$ cat config.mk
export PLATFORM = ihp-sg13g2
export DESIGN_NAME = k16_front_panel
export DESIGN_NICKNAME = d
export VERILOG_FILES = /design/src/rtl/k16_panel_defs.sv /design/src/rtl/k16_debounce.sv /design/src/rtl/k16_front_panel.sv
export SDC_FILE = /design/constraint.sdc
export NUM_CORES = 1
export LEC_CHECK = 0
export ABC_AREA = 1
export BUFFER_PORTS_ARGS = -buffer_cell sg13g2_buf_2
export CORE_ASPECT_RATIO = 0.8
export CORE_MARGIN = 25
export CORE_UTILIZATION = 27
export DETAILED_ROUTE_END_ITERATION = 8
export GPL_ROUTABILITY_DRIVEN = 0
export PLACE_DENSITY = 0.46
export SYNTH_ARGS = -nofsm -noshare
export SYNTH_HDL_FRONTEND = slang
export SYNTH_HIERARCHICAL = 1
export SYNTH_SLANG_ARGS = --single-unit
$ cat constraint.sdc
create_clock -name clk -period 2.2 [get_ports clk]
set_input_delay 0.11 -clock clk [delete_from_list [all_inputs] [get_ports clk]]
set_output_delay 0.11 -clock clk [all_outputs]
set_load 0.01 [all_outputs]
$ cat src/rtl/k16_panel_defs.sv
// Shared K16 front-panel definitions: register offsets, command codes, FSM states.
// The CPU monitor decodes the same command codes, so this package is their single source.
package k16_panel_defs;

   // Register offsets from BASE_ADDR
   localparam logic [2:0] OFF_ADDR_SW  = 3'd0;
   localparam logic [2:0] OFF_CTRL_SW  = 3'd1;
   localparam logic [2:0] OFF_REG_SW   = 3'd2;
   localparam logic [2:0] OFF_ADDR_LED = 3'd3;
   localparam logic [2:0] OFF_DATA_LED = 3'd4;

   // Control commands; button index i maps to command code i+1
   typedef enum logic [2:0] {
      CMD_NONE             = 3'd0,
      CMD_INST_STEP        = 3'd1,
      CMD_EXAMINE          = 3'd2,
      CMD_EXAMINE_NEXT     = 3'd3,
      CMD_DEPOSIT          = 3'd4,
      CMD_DEPOSIT_NEXT     = 3'd5,
      CMD_EXAMINE_REGISTER = 3'd6,
      CMD_DEPOSIT_REGISTER = 3'd7
   } cmd_e;

   typedef enum logic [1:0] {
      ST_IDLE    = 2'd0,
      ST_ACTIVE  = 2'd1,
      ST_HOLD    = 2'd2,
      ST_LOCKOUT = 2'd3
   } state_e;

   // Lowest-index pressed button wins when several are seen together
   function automatic cmd_e lowest_cmd(input logic [6:0] b);
      lowest_cmd = CMD_NONE;
      for (int i = 6; i >= 0; i--) begin
         if (b[i]) lowest_cmd = cmd_e'(3'(i + 1));
      end
   endfunction

endpackage

$ cat src/rtl/k16_debounce.sv
// Two-flop synchronizer followed by a whole-vector stability counter.
// Any change of the synchronized value restarts the count; the value is accepted
// once it has been seen for DEBOUNCE_CYCLES consecutive cycles.
module k16_debounce #(
   parameter int          WIDTH           = 1,
   parameter logic [15:0] DEBOUNCE_CYCLES = 16'd50000
) (
   input  logic             clk,
   input  logic             reset,
   input  logic [WIDTH-1:0] raw,
   output logic [WIDTH-1:0] stable
);

   logic [WIDTH-1:0] sync1;
   logic [WIDTH-1:0] sync2;
   logic [WIDTH-1:0] cand;
   logic [15:0]      cnt;

   // Synchronize, track the candidate value and count how long it has held
   always_ff @(posedge clk) begin
      // NOTE: non-blocking assignments so every flop samples pre-edge values.
      if (reset) begin
         sync1  <= '0;
         sync2  <= '0;
         cand   <= '0;
         cnt    <= '0;
         stable <= '0;
      end else begin
         sync1 <= raw;
         sync2 <= sync1;
         if (sync2 != cand) begin
            cand <= sync2;
            cnt  <= 16'd1;
         end else begin
            if (cnt != 16'hFFFF) cnt <= cnt + 16'd1;
            if (cnt >= DEBOUNCE_CYCLES - 16'd1) stable <= cand;
         end
      end
   end

endmodule

$ cat src/rtl/k16_front_panel.sv
// K16 front-panel bus responder: switch registers, LED registers and the
// button-to-command FSM. Optional build macro K16_PANEL_SW_WRITE_EN lets CPU
// writes override the switch registers and force CTRL (simulation/self-test).
module k16_front_panel
   import k16_panel_defs::*;
#(
   parameter logic [15:0] BASE_ADDR       = 16'hFFF8,
   parameter logic [15:0] DEBOUNCE_CYCLES = 16'd50000,
   parameter logic [15:0] HOLD_CYCLES     = 16'd64
) (
   input  logic        clk,
   input  logic        reset,
   input  logic [15:0] address,
   input  logic [15:0] data_out,
   input  logic        write,
   output logic [15:0] data_in,
   output logic        sel,
   input  logic [15:0] sw_addr,
   input  logic [2:0]  sw_reg,
   input  logic [6:0]  btn,
   output logic [15:0] led_addr,
   output logic [15:0] led_data
);

   logic [15:0] sw_addr_db;
   logic [2:0]  sw_reg_db;
   logic [6:0]  btn_db;
   logic [15:0] addr_sw;
   logic [2:0]  reg_sw;
   logic [15:0] offset;
   logic [2:0]  reg_sel;
   logic        hit;
   logic        wr_en;
   logic [15:0] rd_mux;
   state_e      state;
   cmd_e        ctrl;
   logic [15:0] hold_cnt;

   k16_debounce #(.WIDTH(16), .DEBOUNCE_CYCLES(DEBOUNCE_CYCLES)) u_db_addr (
      .clk(clk), .reset(reset), .raw(sw_addr), .stable(sw_addr_db)
   );

   k16_debounce #(.WIDTH(3), .DEBOUNCE_CYCLES(DEBOUNCE_CYCLES)) u_db_reg (
      .clk(clk), .reset(reset), .raw(sw_reg), .stable(sw_reg_db)
   );

   for (genvar i = 0; i < 7; i++) begin : g_btn
      k16_debounce #(.WIDTH(1), .DEBOUNCE_CYCLES(DEBOUNCE_CYCLES)) u_db_btn (
         .clk(clk), .reset(reset), .raw(btn[i]), .stable(btn_db[i])
      );
   end

   // Subtracting the base makes the window check immune to address wrap
   assign offset  = address - BASE_ADDR;
   assign hit     = (offset <= 16'd4);
   assign reg_sel = offset[2:0];
   assign wr_en   = write & hit;

`ifdef K16_PANEL_SW_WRITE_EN
   logic        addr_ovr;
   logic        reg_ovr;
   logic [15:0] addr_ovr_val;
   logic [2:0]  reg_ovr_val;
   logic [15:0] addr_db_q;
   logic [2:0]  reg_db_q;

   // CPU writes shadow the switch registers until the debounced pins move
   always_ff @(posedge clk) begin
      if (reset) begin
         addr_ovr     <= 1'b0;
         reg_ovr      <= 1'b0;
         addr_ovr_val <= '0;
         reg_ovr_val  <= '0;
         addr_db_q    <= '0;
         reg_db_q     <= '0;
      end else begin
         addr_db_q <= sw_addr_db;
         reg_db_q  <= sw_reg_db;
         if (wr_en && reg_sel == OFF_ADDR_SW) begin
            addr_ovr     <= 1'b1;
            addr_ovr_val <= data_out;
         end else if (sw_addr_db != addr_db_q) begin
            addr_ovr <= 1'b0;
         end
         if (wr_en && reg_sel == OFF_REG_SW) begin
            reg_ovr     <= 1'b1;
            reg_ovr_val <= data_out[2:0];
         end else if (sw_reg_db != reg_db_q) begin
            reg_ovr <= 1'b0;
         end
      end
   end

   assign addr_sw = addr_ovr ? addr_ovr_val : sw_addr_db;
   assign reg_sw  = reg_ovr  ? reg_ovr_val  : sw_reg_db;
`else
   assign addr_sw = sw_addr_db;
   assign reg_sw  = sw_reg_db;
`endif

   // Read mux over the five registers; CTRL is the pre-edge command
   always_comb begin
      // NOTE: default first so no path leaves rd_mux unassigned (no latch).
      rd_mux = '0;
      case (reg_sel)
         OFF_ADDR_SW:  rd_mux = addr_sw;
         OFF_CTRL_SW:  rd_mux = {13'd0, ctrl};
         OFF_REG_SW:   rd_mux = {13'd0, reg_sw};
         OFF_ADDR_LED: rd_mux = led_addr;
         OFF_DATA_LED: rd_mux = led_data;
         default:      rd_mux = '0;
      endcase
   end

   // Registered bus read path and LED register writes; reset beats a write
   always_ff @(posedge clk) begin
      if (reset) begin
         data_in  <= '0;
         sel      <= 1'b0;
         led_addr <= '0;
         led_data <= '0;
      end else begin
         sel     <= hit;
         data_in <= hit ? rd_mux : 16'h0000;
         if (wr_en && reg_sel == OFF_ADDR_LED) led_addr <= data_out;
         if (wr_en && reg_sel == OFF_DATA_LED) led_data <= data_out;
      end
   end

   // Command FSM: latch a press, hold it after release, then force a NONE gap
   always_ff @(posedge clk) begin
      if (reset) begin
         state    <= ST_IDLE;
         ctrl     <= CMD_NONE;
         hold_cnt <= '0;
      end else begin
`ifdef K16_PANEL_SW_WRITE_EN
         if (wr_en && reg_sel == OFF_CTRL_SW) begin
            ctrl     <= cmd_e'(data_out[2:0]);
            state    <= (data_out[2:0] == 3'd0) ? ST_IDLE : ST_ACTIVE;
            hold_cnt <= '0;
         end else
`endif
         begin
            case (state)
               ST_IDLE: begin
                  if (|btn_db) begin
                     state <= ST_ACTIVE;
                     ctrl  <= lowest_cmd(btn_db);
                  end
               end
               ST_ACTIVE: begin
                  if (btn_db == '0) begin
                     state    <= ST_HOLD;
                     hold_cnt <= HOLD_CYCLES;
                  end
               end
               ST_HOLD: begin
                  // Leaving at 1 gives exactly HOLD_CYCLES cycles in HOLD
                  if (hold_cnt <= 16'd1) begin
                     state    <= ST_LOCKOUT;
                     ctrl     <= CMD_NONE;
                     hold_cnt <= 16'd1;
                  end else begin
                     hold_cnt <= hold_cnt - 16'd1;
                  end
               end
               ST_LOCKOUT: begin
                  if (hold_cnt != 16'd0) hold_cnt <= hold_cnt - 16'd1;
                  else if (btn_db == '0) state <= ST_IDLE;
               end
               default: state <= ST_IDLE;
            endcase
         end
      end
   end

endmodule
=== Yosys cells after proc, flatten, opt, wreduce, memory -nomap -nowiden ===
Cells that the tools add are included.
Widths: inputs -> output; s select.

* Bitwise logic cells: 11
* Muxes and demuxes: 39
* Equal/unequal tests: 31
* Reductions and logical operators: 40
* Magnitude comparators: 11
* Add/sub/neg operators: 11

{| class="wikitable"
|+ Operator list
! operator !! number
|-
| $add 16x1->16 const B || 9
|-
| $ge 16x16->1 const B || 9
|-
| $ne 16x16->1 const B || 9
|-
| $pmux 16 s5 || 1
|-
| $mux 16 || 3
|-
| $pmux 16 s3 || 1
|-
| $mux 3 || 9
|-
| $reduce_bool 2->1 || 10
|-
| $reduce_or 2->1 || 10
|-
| $mux 1 || 18
|-
| $reduce_and 2->1 || 9
|-
| $le 16x1->1 const B || 1
|-
| $le 16x3->1 const B || 1
|-
| $ne 16x16->1 || 1
|-
| $reduce_bool 16->1 || 1
|-
| $sub 16x1->16 const B || 1
|-
| $sub 16x16->16 const B || 1
|-
| $ne 2x2->1 const B || 6
|-
| $mux 2 || 5
|-
| $not 1->1 || 10
|-
| $pmux 2 s4 || 1
|-
| $logic_not 7->1 || 1
|-
| $ne 1x1->1 || 7
|-
| $reduce_or 7->1 || 1
|-
| 14 further kinds || 18
|}

* Input port bits: 61
* Logic and storage cells: 204
* Output and inout bits: 49
* Bits in registers: 318

=== Longest topological paths before layout ===
Gate-level depths: netlist of the first run.

* Depth in word-level cells: 9
* Mapped depth: 12
* Depth with buffers taken out: 10

=== By module ===
Netlist of the first run, hierarchy kept.

{| class="wikitable"
|+ By module, submodules not included
! module !! times used !! sequential area each (sq um) !! cells an instance !! area each (sq um)
|-
| k16_debounce at g_btn[0].u_db_btn ... || 7 || 979.8 || 106 || 1845.2
|-
| k16_front_panel || 1 || 3429.2 || 456 || 6616.9
|-
| k16_debounce at u_db_addr || 1 || 3919.1 || 315 || 5998.3
|-
| k16_debounce at u_db_reg || 1 || 1371.7 || 127 || 2344.2
|}

=== Least setup slack after synthesis of the first run ===
No wires, ideal clock.

* Kind: reg2reg
* From: reg u_db_reg.cnt[0]
* To: reg u_db_reg.cnt[10]
* Setup slack: 0.862 ns
* Data required time: 2.072 ns
* Path buffers: 1
* Data arrival time: 1.210 ns
* Library setup time: 0.128 ns
* Period minus slack after synthesis: 1.338 ns
* Cell stages (with the launch flop): 10
* Path through: dfrbpq_1 nand2_2 nor3_2 nand3_1 nor3_2 nand3_1 nor3_2 nand2_2 buf_8 a21oi_2

* Cells in the longest elaborated chain, start to end: 1
* Elaborated cells between the ends (all ways): 2
* Those cells by class: 1 x add/sub; 1 x eq/ne

{| class="wikitable"
|+ Ends and longest elaborated chain
! item !! RTL line !! source
|-
| start: declaration || k16_debounce.sv:17 || <nowiki>logic [15:0] cnt;</nowiki>
|-
| start signal: assignment || k16_debounce.sv:35 || <nowiki>if (cnt != 16'hFFFF) cnt <= cnt + 16'd1;</nowiki>
|-
| $add 16x1->16 or $ne 16x16->1 (tied branches) || k16_debounce.sv:35 ||
|}

Parallel ways exist; a longest one is shown, timed or not.
A chain may end at the register's enable or synchronous reset.

=== Final worst setup path of the first run ===
* From: reg u_db_addr.cnt[0]
* To: reg u_db_addr.cnt[6]

* Cells in the longest elaborated chain, start to end: 1
* Elaborated cells between the ends (all ways): 2
* Those cells by class: 1 x add/sub; 1 x eq/ne

{| class="wikitable"
|+ Ends and longest elaborated chain
! item !! RTL line
|-
| start: declaration || k16_debounce.sv:17
|-
| start signal: assignment || k16_debounce.sv:35
|-
| $add 16x1->16 or $ne 16x16->1 (tied branches) || k16_debounce.sv:35
|}

Parallel ways exist; a longest one is shown, timed or not.

==> reports/summary.txt, run 1 <==
Status: finished, final reports clean
Clock sink count: 318
Reg2reg setup slack: 430 ps
Worst-Margin Slew: 484 ps
Crit Path Class: reg -> reg
Clk pwr share: 35.7%
Final Setup Violations: 0
Die Height: 337 µm
Final WS setup: 426 ps
Crit path max fanout: 8
Tap cell count: 0
Pleak: 4370 nW
# rows: 75
Register with the most flip-flops: g_btn.u_db_btn/cnt
Pwr dens: 407 nW/µm²
WP data required: 2360 ps
Vias in the first global route: 11,900
I/O Pins: 110
Final HPWL DP: 38,800 µm
Congestion Overflow GR: 0
Fmax: 0.564 GHz
Hold/Removal Path Class: in -> reg
Initial drt markers: 452
Initial Util: 27.4%
Mapped Area: 27,900 µm²
Metal2 Use GR: 12.0%
Final Hold Fails: 0
Max-cap viol count: 0
Clock insertion delay at the later pin of the skew report: 270 ps
Dominant cell by count in the synthesized netlist: dfrbpq_1
Switching pwr: 2.31 mW
Post-route minimum period: 1770 ps
H-tree depth: 3
Share of layout cells above drive strength 1: 14.2%
First-pass GRT wire length: 77,500 µm
Setup WS pre-CTS: 408 ps
Tot GR Track Use: 4.75%
Mapped Cells: 1,640
Startpoint Class: register
Cells along the critical path: nand2_2 -> nor2_2 -> nand4_1 -> nor3_2 -> nand4_1 -> buf_1 -> buf_1 -> a21oi_2 -> nor2_1
Width of the die: 409 µm
Max transition margin: 80.7%
# diodes: 0
Int Pwr: 11.6 mW
Crit. End Element: register
Setup TNS: 0 ps
Die area: 138,000 µm²
Leading register cell type out of synthesis: dfrbpq_1
Fin nets: 2,245
Yosys reg bits: 318
Buf/Inv on CP: 2
Worst Path Arrival: 1940 ps
Fillcell total: 6,628
Total Power: 13.9 mW
Root Buffer: buf_16
CTS tree: built
Leading area contributor after synthesis: dfrbpq_1
Vias per std cell: 5.17
First-pass DRT Iterations: 4
Initial antenna violation count: 2
YS warnings: 12
Pins over their fanout limit: 0
Clock-pin slew on the worst setup and hold paths: 20 ps
Max clock buf depth: 3
DR vias: 11,300
Period utilisation layout: 80.7%
Family with the most delay on the worst path: simple AND/OR/NAND/NOR gates
Synth cell types: 32
PortBufs: 109
Avg WL per Cell: 22.9 µm
Metal4 usage: 0.0399%
Final wirelength: 50,100 µm
Yosys top cell area share: 55.9%
GRT busiest layer: Metal2
Worst path max stage delay: 340 ps
Max IR drop VDD: 5.72 mV
Critical path's slowest cell: nand4_1
DR DRC count: 0
Final Max Slew Viols: 0
Post-synthesis sequential area ratio: 55.9%
Most common library cells after synthesis: dfrbpq_1, nand2_1, nor2_1
Avg Cell Area, Syn: 17.0 µm²
Area growth, synth to finish: 22.6%
Core Region: 102,000 µm²
Largest net degree at the start of global routing: 9
Final ANT Viol Nets: 0
Fin Hold WS: 126 ps
Sw frac: 16.6%
Sequential share of power: 58.2%
CTS buffer count: 49
RSZ-0062 raised after global routing: no
Area contributors post-synth: dfrbpq_1, nand2_1, xnor2_1
Logic gate share of total power: 6.1%
GR Layer Usage Metal3: 7.44%
Max reg flops: 112
Worst Skew: 5.47 ps
per-layer routing:
layer	wire length, µm	part of all wire [%]
Metal2	29100	58
Metal3	20600	41
Metal4	404	0.81
Metal5	0	0
cells by family after synthesis:
group / count (synthesis) / synth area share (%)
compound gates: 233 / 9.29
xor+xnor: 125 / 6.51
buf+inv: 215 / 5.08
flops: 318 / 55.9
other cells: 10 / 0.260
simple gates: 739 / 23.0
cell type report:
class	count	area (µm²)	share of cell area, %
sequential	318	15600	45.6
multi-input combinational	1097	10800	31.6
clock buffer	49	2220	6.51
timing repair buffer	237	2330	6.83
inverter	163	907	2.66
clock inverter	1	7.26	0.0212
tie	318	2310	6.75
placed cells by master (no fill, tap or decap):
master / instances
nand2_1: 193
a21oi_1: 109
inv_4: 1
inv_1: 154
buf_16: 49
xor2_1: 35
nand3b_1: 2
dfrbpq_1: 318
o21ai_1: 29
nor3_1: 56
buf_4: 1
buf_1: 74
nand3_1: 51
and2_1: 3
nand2_2: 13
a21o_1: 2
or2_1: 2
nor2b_1: 125
nor3_2: 33
buf_2: 119
tiehi: 318
dlygate4sd3_1: 43
nand2b_1: 26
nor4_1: 12
inv_2: 9
a21oi_2: 82
a221oi_1: 1
nand4_1: 39
and3_1: 2
nor2_1: 179
a22oi_1: 10
nor2_2: 3
xnor2_1: 90
final timing paths:
kind | end | startpoint | depth (start not counted)
worst max-delay path | u_db_addr/cnt[6]$_SDFFE_PP0P_ | u_db_addr/cnt[0]$_SDFFE_PP0P_ | 9
worst min-delay path | sel$_SDFF_PP0_ | address[6] | 5
worst max register to register | u_db_addr/cnt[6]$_SDFFE_PP0P_ | u_db_addr/cnt[0]$_SDFFE_PP0P_ | 9
worst min register to register | g_btn[5].u_db_btn/sync2$_SDFF_PP0_ | g_btn[5].u_db_btn/sync1$_SDFF_PP0_ | 1
metrics by stage:
stage / cell area, µm² / utilization, % / std cells
floorplan: 30100 / - / 1948
global placement: 31200 / 30.7 / 2090
detailed placement: 31200 / 30.7 / 2090
CTS: 34200 / 33.6 / 2183
global route: 34200 / 33.6 / 2183
finish: 34200 / 33.6 / 2183
power by group through the flow:
| stage | Combinational, mW | Clock [mW] | Sequential [mW] |
|---|---|---|---|
| 2_1_floorplan | 0.620 | 0 | 8.14 |
| 3_3_place_gp | 0.793 | 0 | 8.16 |
| 3_5_place_dp | 0.793 | 0 | 8.17 |
| 4_1_cts | 0.846 | 5.10 | 8.10 |
| 5_1_grt | 0.953 | 5.30 | 8.11 |
| 6_report | 0.845 | 4.96 | 8.10 |
repair_timing:
item | 4_1_cts | 5_1_grt
hold endpoints to repair | 60 | 0
hold buffers | 43 | 0
setup buffers | 0 | 0
resized for setup | 0 | 0
worst min-delay path, cell delays in order:
cell,delay (ps)
buf_2,60
nand3_1,40
nor3_1,60
nand2_1,50
nor2_1,40
Note: power is estimated with default switching activity, not from simulation.
==> run 2: changes to the inputs <==
--- a/config.mk
+++ b/config.mk
@@ -5,7 +5,7 @@
 export SDC_FILE = /design/constraint.sdc
 export NUM_CORES = 1
 export LEC_CHECK = 0
-export ABC_AREA = 1
+export ABC_AREA = 0
 export BUFFER_PORTS_ARGS = -buffer_cell sg13g2_buf_2
 export CORE_ASPECT_RATIO = 0.8
 export CORE_MARGIN = 25
==> constraint.sdc (replaced) <==
create_clock -name clk -period 1.8 [get_ports clk]
set_input_delay 0.09 -clock clk [delete_from_list [all_inputs] [get_ports clk]]
set_output_delay 0.09 -clock clk [all_outputs]
set_load 0.01 [all_outputs]
==> run 2 against run 1 <==
Against the previous run:
- clock power is 22% higher
- highest routed layer unchanged
- flip-flop and latch count did not move
- design area decreased by 0.53%
- critical path depth decreased by 3
- die area decreased by 0.53%
- area after synthesis shrank 0.62%
- cell count is 6.1% lower
- fmax is 16% higher
- setup slack worse by 150 ps
==> reports/summary.txt, run 2 <==
Max IR drop VDD: 9.45 mV
Final ANT Viol Nets: 0
Synth cell types: 39
Largest net degree at the start of global routing: 9
Root Buffer: buf_16
Pins over their fanout limit: 0
Period utilisation layout: 84.7%
Congestion Overflow GR: 0
Max-cap viol count: 0
Final instance area: 34,000 µm²
Startpoint Class: register
Register with the most flip-flops: g_btn.u_db_btn/cnt
Final Setup Violations: 0
CTS buffer count: 49
Placed Area: 31,100 µm²
Avg Cell Area, Syn: 18.3 µm²
Metal2 wire length: 27,600 µm
Initial antenna violation count: 1
Setup TNS: 0 ps
R2R depth: 6
Max transition margin: 82.1%
Final HPWL DP: 38,400 µm
Worst Path Arrival: 1680 ps
Clock sink count: 318
Fin Hold WS: 44.9 ps
CP Launch Point: u_db_addr/cand[14]$_SDFFE_PP0P_
Tap cell count: 0
Max clock buf depth: 3
Fmax: 0.656 GHz
Initial Util: 27.3%
Tot GR Track Use: 4.73%
Most common library cells after synthesis: dfrbpq_1, nor2b_1, a21oi_1
Mapped Cells: 1,514
Vias in the first global route: 12,200
Final wirelength: 49,700 µm
# diodes: 0
First-pass GRT wire length: 78,200 µm
Leading area contributor after synthesis: dfrbpq_1
Reg2reg setup slack: 280 ps
GRT busiest layer: Metal2
Pwr dens: 479 nW/µm²
DR vias: 11,200
YS warnings: 12
# rows: 75
Dominant cell by count in the synthesized netlist: dfrbpq_1
Die area: 137,000 µm²
DR DRC count: 0
Fin nets: 2,112
Pleak: 4370 nW
Final Max Slew Viols: 0
Area contributors post-synth: dfrbpq_1, nor2b_1, a21oi_1
PortBufs: 109
Metal4 usage: 0.00615%
Share of layout cells above drive strength 1: 10.3%
FF-to-FF End: u_db_addr/stable[3]$_SDFFE_PP0P_
Total Power: 16.3 mW
GR Layer Usage Metal3: 7.93%
Worst-Margin Slew: 450 ps
Hold/Removal Path Class: in -> reg
Metal2 Use GR: 11.3%
CTS tree: built
Metal3 WL: 21,800 µm
Final Hold Fails: 0
Mapped Area: 27,700 µm²
Leading register cell type out of synthesis: dfrbpq_1
Initial drt markers: 421
Clock insertion delay at the later pin of the skew report: 270 ps
R2R Path Start: u_db_addr/cand[14]$_SDFFE_PP0P_
RSZ-0062 raised after global routing: no
I/O Pins: 110
Commonest non-fill, non-tap cells in the layout: dfrbpq_1, tiehi, nor2b_1
First-pass DRT Iterations: 7
Area growth, synth to finish: 22.7%
Die Height: 337 µm
Yosys reg bits: 318
Yosys top cell area share: 56.2%
WP data required: 1950 ps
Vias per std cell: 5.48
Crit path max fanout: 6
Metal4 Wirelength: 268 µm
Crit path to: u_db_addr/stable[3]$_SDFFE_PP0P_
Worst Skew: 5.21 ps
Status: finished, final reports clean
H-tree depth: 3
Avg WL per Cell: 24.2 µm
Max reg flops: 112
Clock-pin slew on the worst setup and hold paths: 20 ps
Crit. End Element: register
Post-route minimum period: 1520 ps
Post-synthesis sequential area ratio: 56.2%
Core Region: 101,000 µm²
Crit Path Class: reg -> reg
Width of the die: 408 µm
run 2: changes by cell type in the layout (fill, tap and decap cells not counted), moves of 35 or more:
cell and change:
nor2_1 -56, nand2_1 -100, mux2_1 +59, inv_1 -93
and2_1 +53, xnor2_1 -52, and4_1 +35, a21oi_2 -75
run 2: cell type report:
| class | count | area [µm²] |
|---|---|---|
| fill | 6508 | 67400 |
| sequential | 318 | 15600 |
| multi-input combinational | 1079 | 11300 |
| tie | 318 | 2310 |
| clock buffer | 49 | 2220 |
| timing repair buffer | 223 | 2210 |
| inverter | 62 | 339 |
| clock inverter | 1 | 7.26 |
run 2: layer usage:
metal | vias up | share of wire [%]
Metal1 | 6285 | -
Metal4 | 0 | 0.54
Metal2 | 4889 | 56
Metal5 | - | 0
Metal3 | 59 | 44
run 2: kinds of logic after synthesis:
kind of cell	count (synthesis)	share of synthesized area, %
AO/OA/AOI/OAI	245	8.80
multiplexers	65	4.30
buffers and inverters	107	2.65
other	10	0.262
flip-flops	318	56.2
AND/OR/NAND/NOR	698	24.0
XOR/XNOR	71	3.72
run 2: through the flow:
stage,std cells,setup slack (ps),utilization (%)
floorplan,1822,482,-
global placement,1958,268,30.6
detailed placement,1958,256,30.6
CTS,2050,246,33.5
global route,2050,127,33.5
finish,2050,276,33.5
run 2: timing repair:
action                    4_1_cts  5_1_grt
hold endpoints to repair       42        0
hold buffers                   42        0
resized for setup               0        0
setup buffers                   0        0
run 2: worst min path at each step:
stage / endpoint / startpoint / cells after the start
global route: g_btn[5].u_db_btn/cnt[0]$_SDFFE_PP0P_ / reset / 2
finish: g_btn[5].u_db_btn/cnt[0]$_SDFFE_PP0P_ / reset / 2
floorplan: g_btn[0].u_db_btn/cnt[0]$_SDFFE_PP0P_ / reset / 1
CTS: g_btn[5].u_db_btn/cnt[0]$_SDFFE_PP0P_ / reset / 2
global placement: u_db_addr/sync1[12]$_SDFF_PP0_ / sw_addr[12] / 2
detailed placement: u_db_addr/sync1[7]$_SDFF_PP0_ / sw_addr[7] / 2
run 2: critical path, stage by stage (launching register included):
cell,delay (ps)
dfrbpq_1,180
xor2_1,110
nor4_2,180
nand4_1,230
nor3_2,260
buf_1,220
mux2_2,210
run 2: where the power goes:
group	total, mW	switching (mW)	internal (mW)
sequential	9.75	0.0525	9.70
combinational	0.457	0.258	0.199
clock	6.06	2.10	3.96
==> run 3: changes to the inputs <==
==> constraint.sdc (replaced) <==
create_clock -name clk -period 1.5 [get_ports clk]
set_input_delay 0.075 -clock clk [delete_from_list [all_inputs] [get_ports clk]]
set_output_delay 0.075 -clock clk [all_outputs]
set_load 0.01 [all_outputs]
==> run 3 against run 2 <==
Against the previous run:
- critical path depth unchanged
- sequential power grew 20%
- die area unchanged
- largest power group unchanged
- highest routed layer is now Metal5
==> reports/summary.txt, run 3 (synthesized netlist as in run 2, its figures left out) <==
Pins over their fanout limit: 0
Fin Hold WS: 69.1 ps
Clock-pin slew on the worst setup and hold paths: 30 ps
Final instance area: 34,200 µm²
DR DRC count: 0
WP data required: 1660 ps
DR vias: 11,500
Metal2 wire length: 27,900 µm
Worst Skew: 8.35 ps
Worst Path Arrival: 1540 ps
Setup WS pre-CTS: 113 ps
Final Hold Fails: 0
Int Pwr: 16.6 mW
Fin util: 33.7%
Congestion Overflow GR: 0
Tap cell count: 0
First-pass GRT wire length: 78,700 µm
Fmax: 0.724 GHz
H-tree depth: 3
Largest net degree at the start of global routing: 9
PortBufs: 109
First-pass DRT Iterations: 5
Metal3 WL: 22,200 µm
Final HPWL DP: 39,100 µm
Final wirelength: 50,700 µm
Sw frac: 14.9%
Hold/Removal Path Class: in -> reg
Final WS setup: 119 ps
Initial antenna violation count: 1
Critical path's slowest cell: or4_1
Final Setup Violations: 0
Fin nets: 2,133
Die area: 137,000 µm²
Family with the most delay on the worst path: simple AND/OR/NAND/NOR gates
Logic gate share of total power: 2.9%
Switching pwr: 2.91 mW
Pwr dens: 572 nW/µm²
Register with the most flip-flops: g_btn.u_db_btn/cnt
Final ANT Viol Nets: 0
Max reg flops: 112
RSZ-0062 raised after global routing: no
# rows: 75
Commonest non-fill, non-tap cells in the layout: dfrbpq_1, tiehi, nor2b_1
Initial Util: 27.3%
Die Height: 337 µm
Cell count after placement: 1,979
Worst path max stage delay: 250 ps
Post-route minimum period: 1380 ps
Clock insertion delay at the later pin of the skew report: 280 ps
Post-CTS resize count: 0
Share of layout cells above drive strength 1: 10.7%
Core Region: 101,000 µm²
Max transition margin: 82.1%
Final Max Slew Viols: 0
Width of the die: 408 µm
Crit path max fanout: 6
Period utilisation layout: 92.1%
Initial drt markers: 505
Clk pwr share: 37.3%
Fillcell total: 6,555
I/O Pins: 110
Area growth, synth to finish: 23.5%
Cells along the critical path: or4_1 -> nor4_2 -> buf_1 -> nor2b_1 -> and4_2 -> a21o_1
Root Buffer: buf_16
Crit Path Class: reg -> reg
Setup TNS: 0 ps
Max-cap viol count: 0
Buf/Inv on CP: 1
Avg WL per Cell: 24.5 µm
Status: finished, final reports clean
Clock sink count: 318
Worst-Margin Slew: 448 ps
Placed Area: 31,300 µm²
CTS buffer count: 49
Total Power: 19.5 mW
Sequential share of power: 59.8%
Max clock buf depth: 3
Metal4 Wirelength: 613 µm
Max IR drop VDD: 7.47 mV
Startpoint Class: register
Postcts setup bufs: 0
Tot GR Track Use: 4.79%
# diodes: 0
Vias in the first global route: 12,100
Crit. End Element: register
Vias per std cell: 5.56
CTS tree: built
Final cell count without fillers: 2,071
Pleak: 4350 nW
run 3: layout make-up:
cell class	instances	area (µm²)	area share, %
inverter	62	339	0.992
multi-input combinational	1079	11300	33.1
timing repair buffer	244	2430	7.09
clock buffer	49	2220	6.50
sequential	318	15600	45.5
clock inverter	1	7.26	0.0212
tie	318	2310	6.75
run 3: power by group through the flow:
stage               registers (mW)  clock network [mW]  logic (mW)
floorplan                     11.8                   0       0.322
global placement              11.8                   0       0.485
detailed placement            11.8                   0       0.489
CTS                           11.7                7.48       0.562
global route                  11.7                7.80       0.637
finish                        11.7                7.29       0.562
run 3: what timing repair did:
item                                    in CTS  in global routing
endpoints found under the setup margin       0                  0
endpoints found under the hold margin       42                  0
hold buffers                                42                  0
run 3: path summary, 6_finish.rpt:
kind | startpoint | end | slack, ps | cells after the start
max | hold_cnt[6]$_SDFFE_PP0P_ | hold_cnt[12]$_SDFFE_PP0P_ | 120 | 6
min | reset | g_btn[6].u_db_btn/sync2$_SDFF_PP0_ | 70 | 2
max reg2reg | hold_cnt[6]$_SDFFE_PP0P_ | hold_cnt[12]$_SDFFE_PP0P_ | 120 | 6
min reg2reg | g_btn[5].u_db_btn/sync1$_SDFF_PP0_ | g_btn[5].u_db_btn/sync2$_SDFF_PP0_ | 260 | 1
run 3: metal layers:
layer / part of all wire [%] / GRT usage [%] / vias to the layer above
Metal5: 0.034 / 0 / -
Metal4: 1.2 / 0 / 4
Metal3: 44 / 7.94 / 138
Metal2: 55 / 11.6 / 5044
Metal1: - / - / 6326
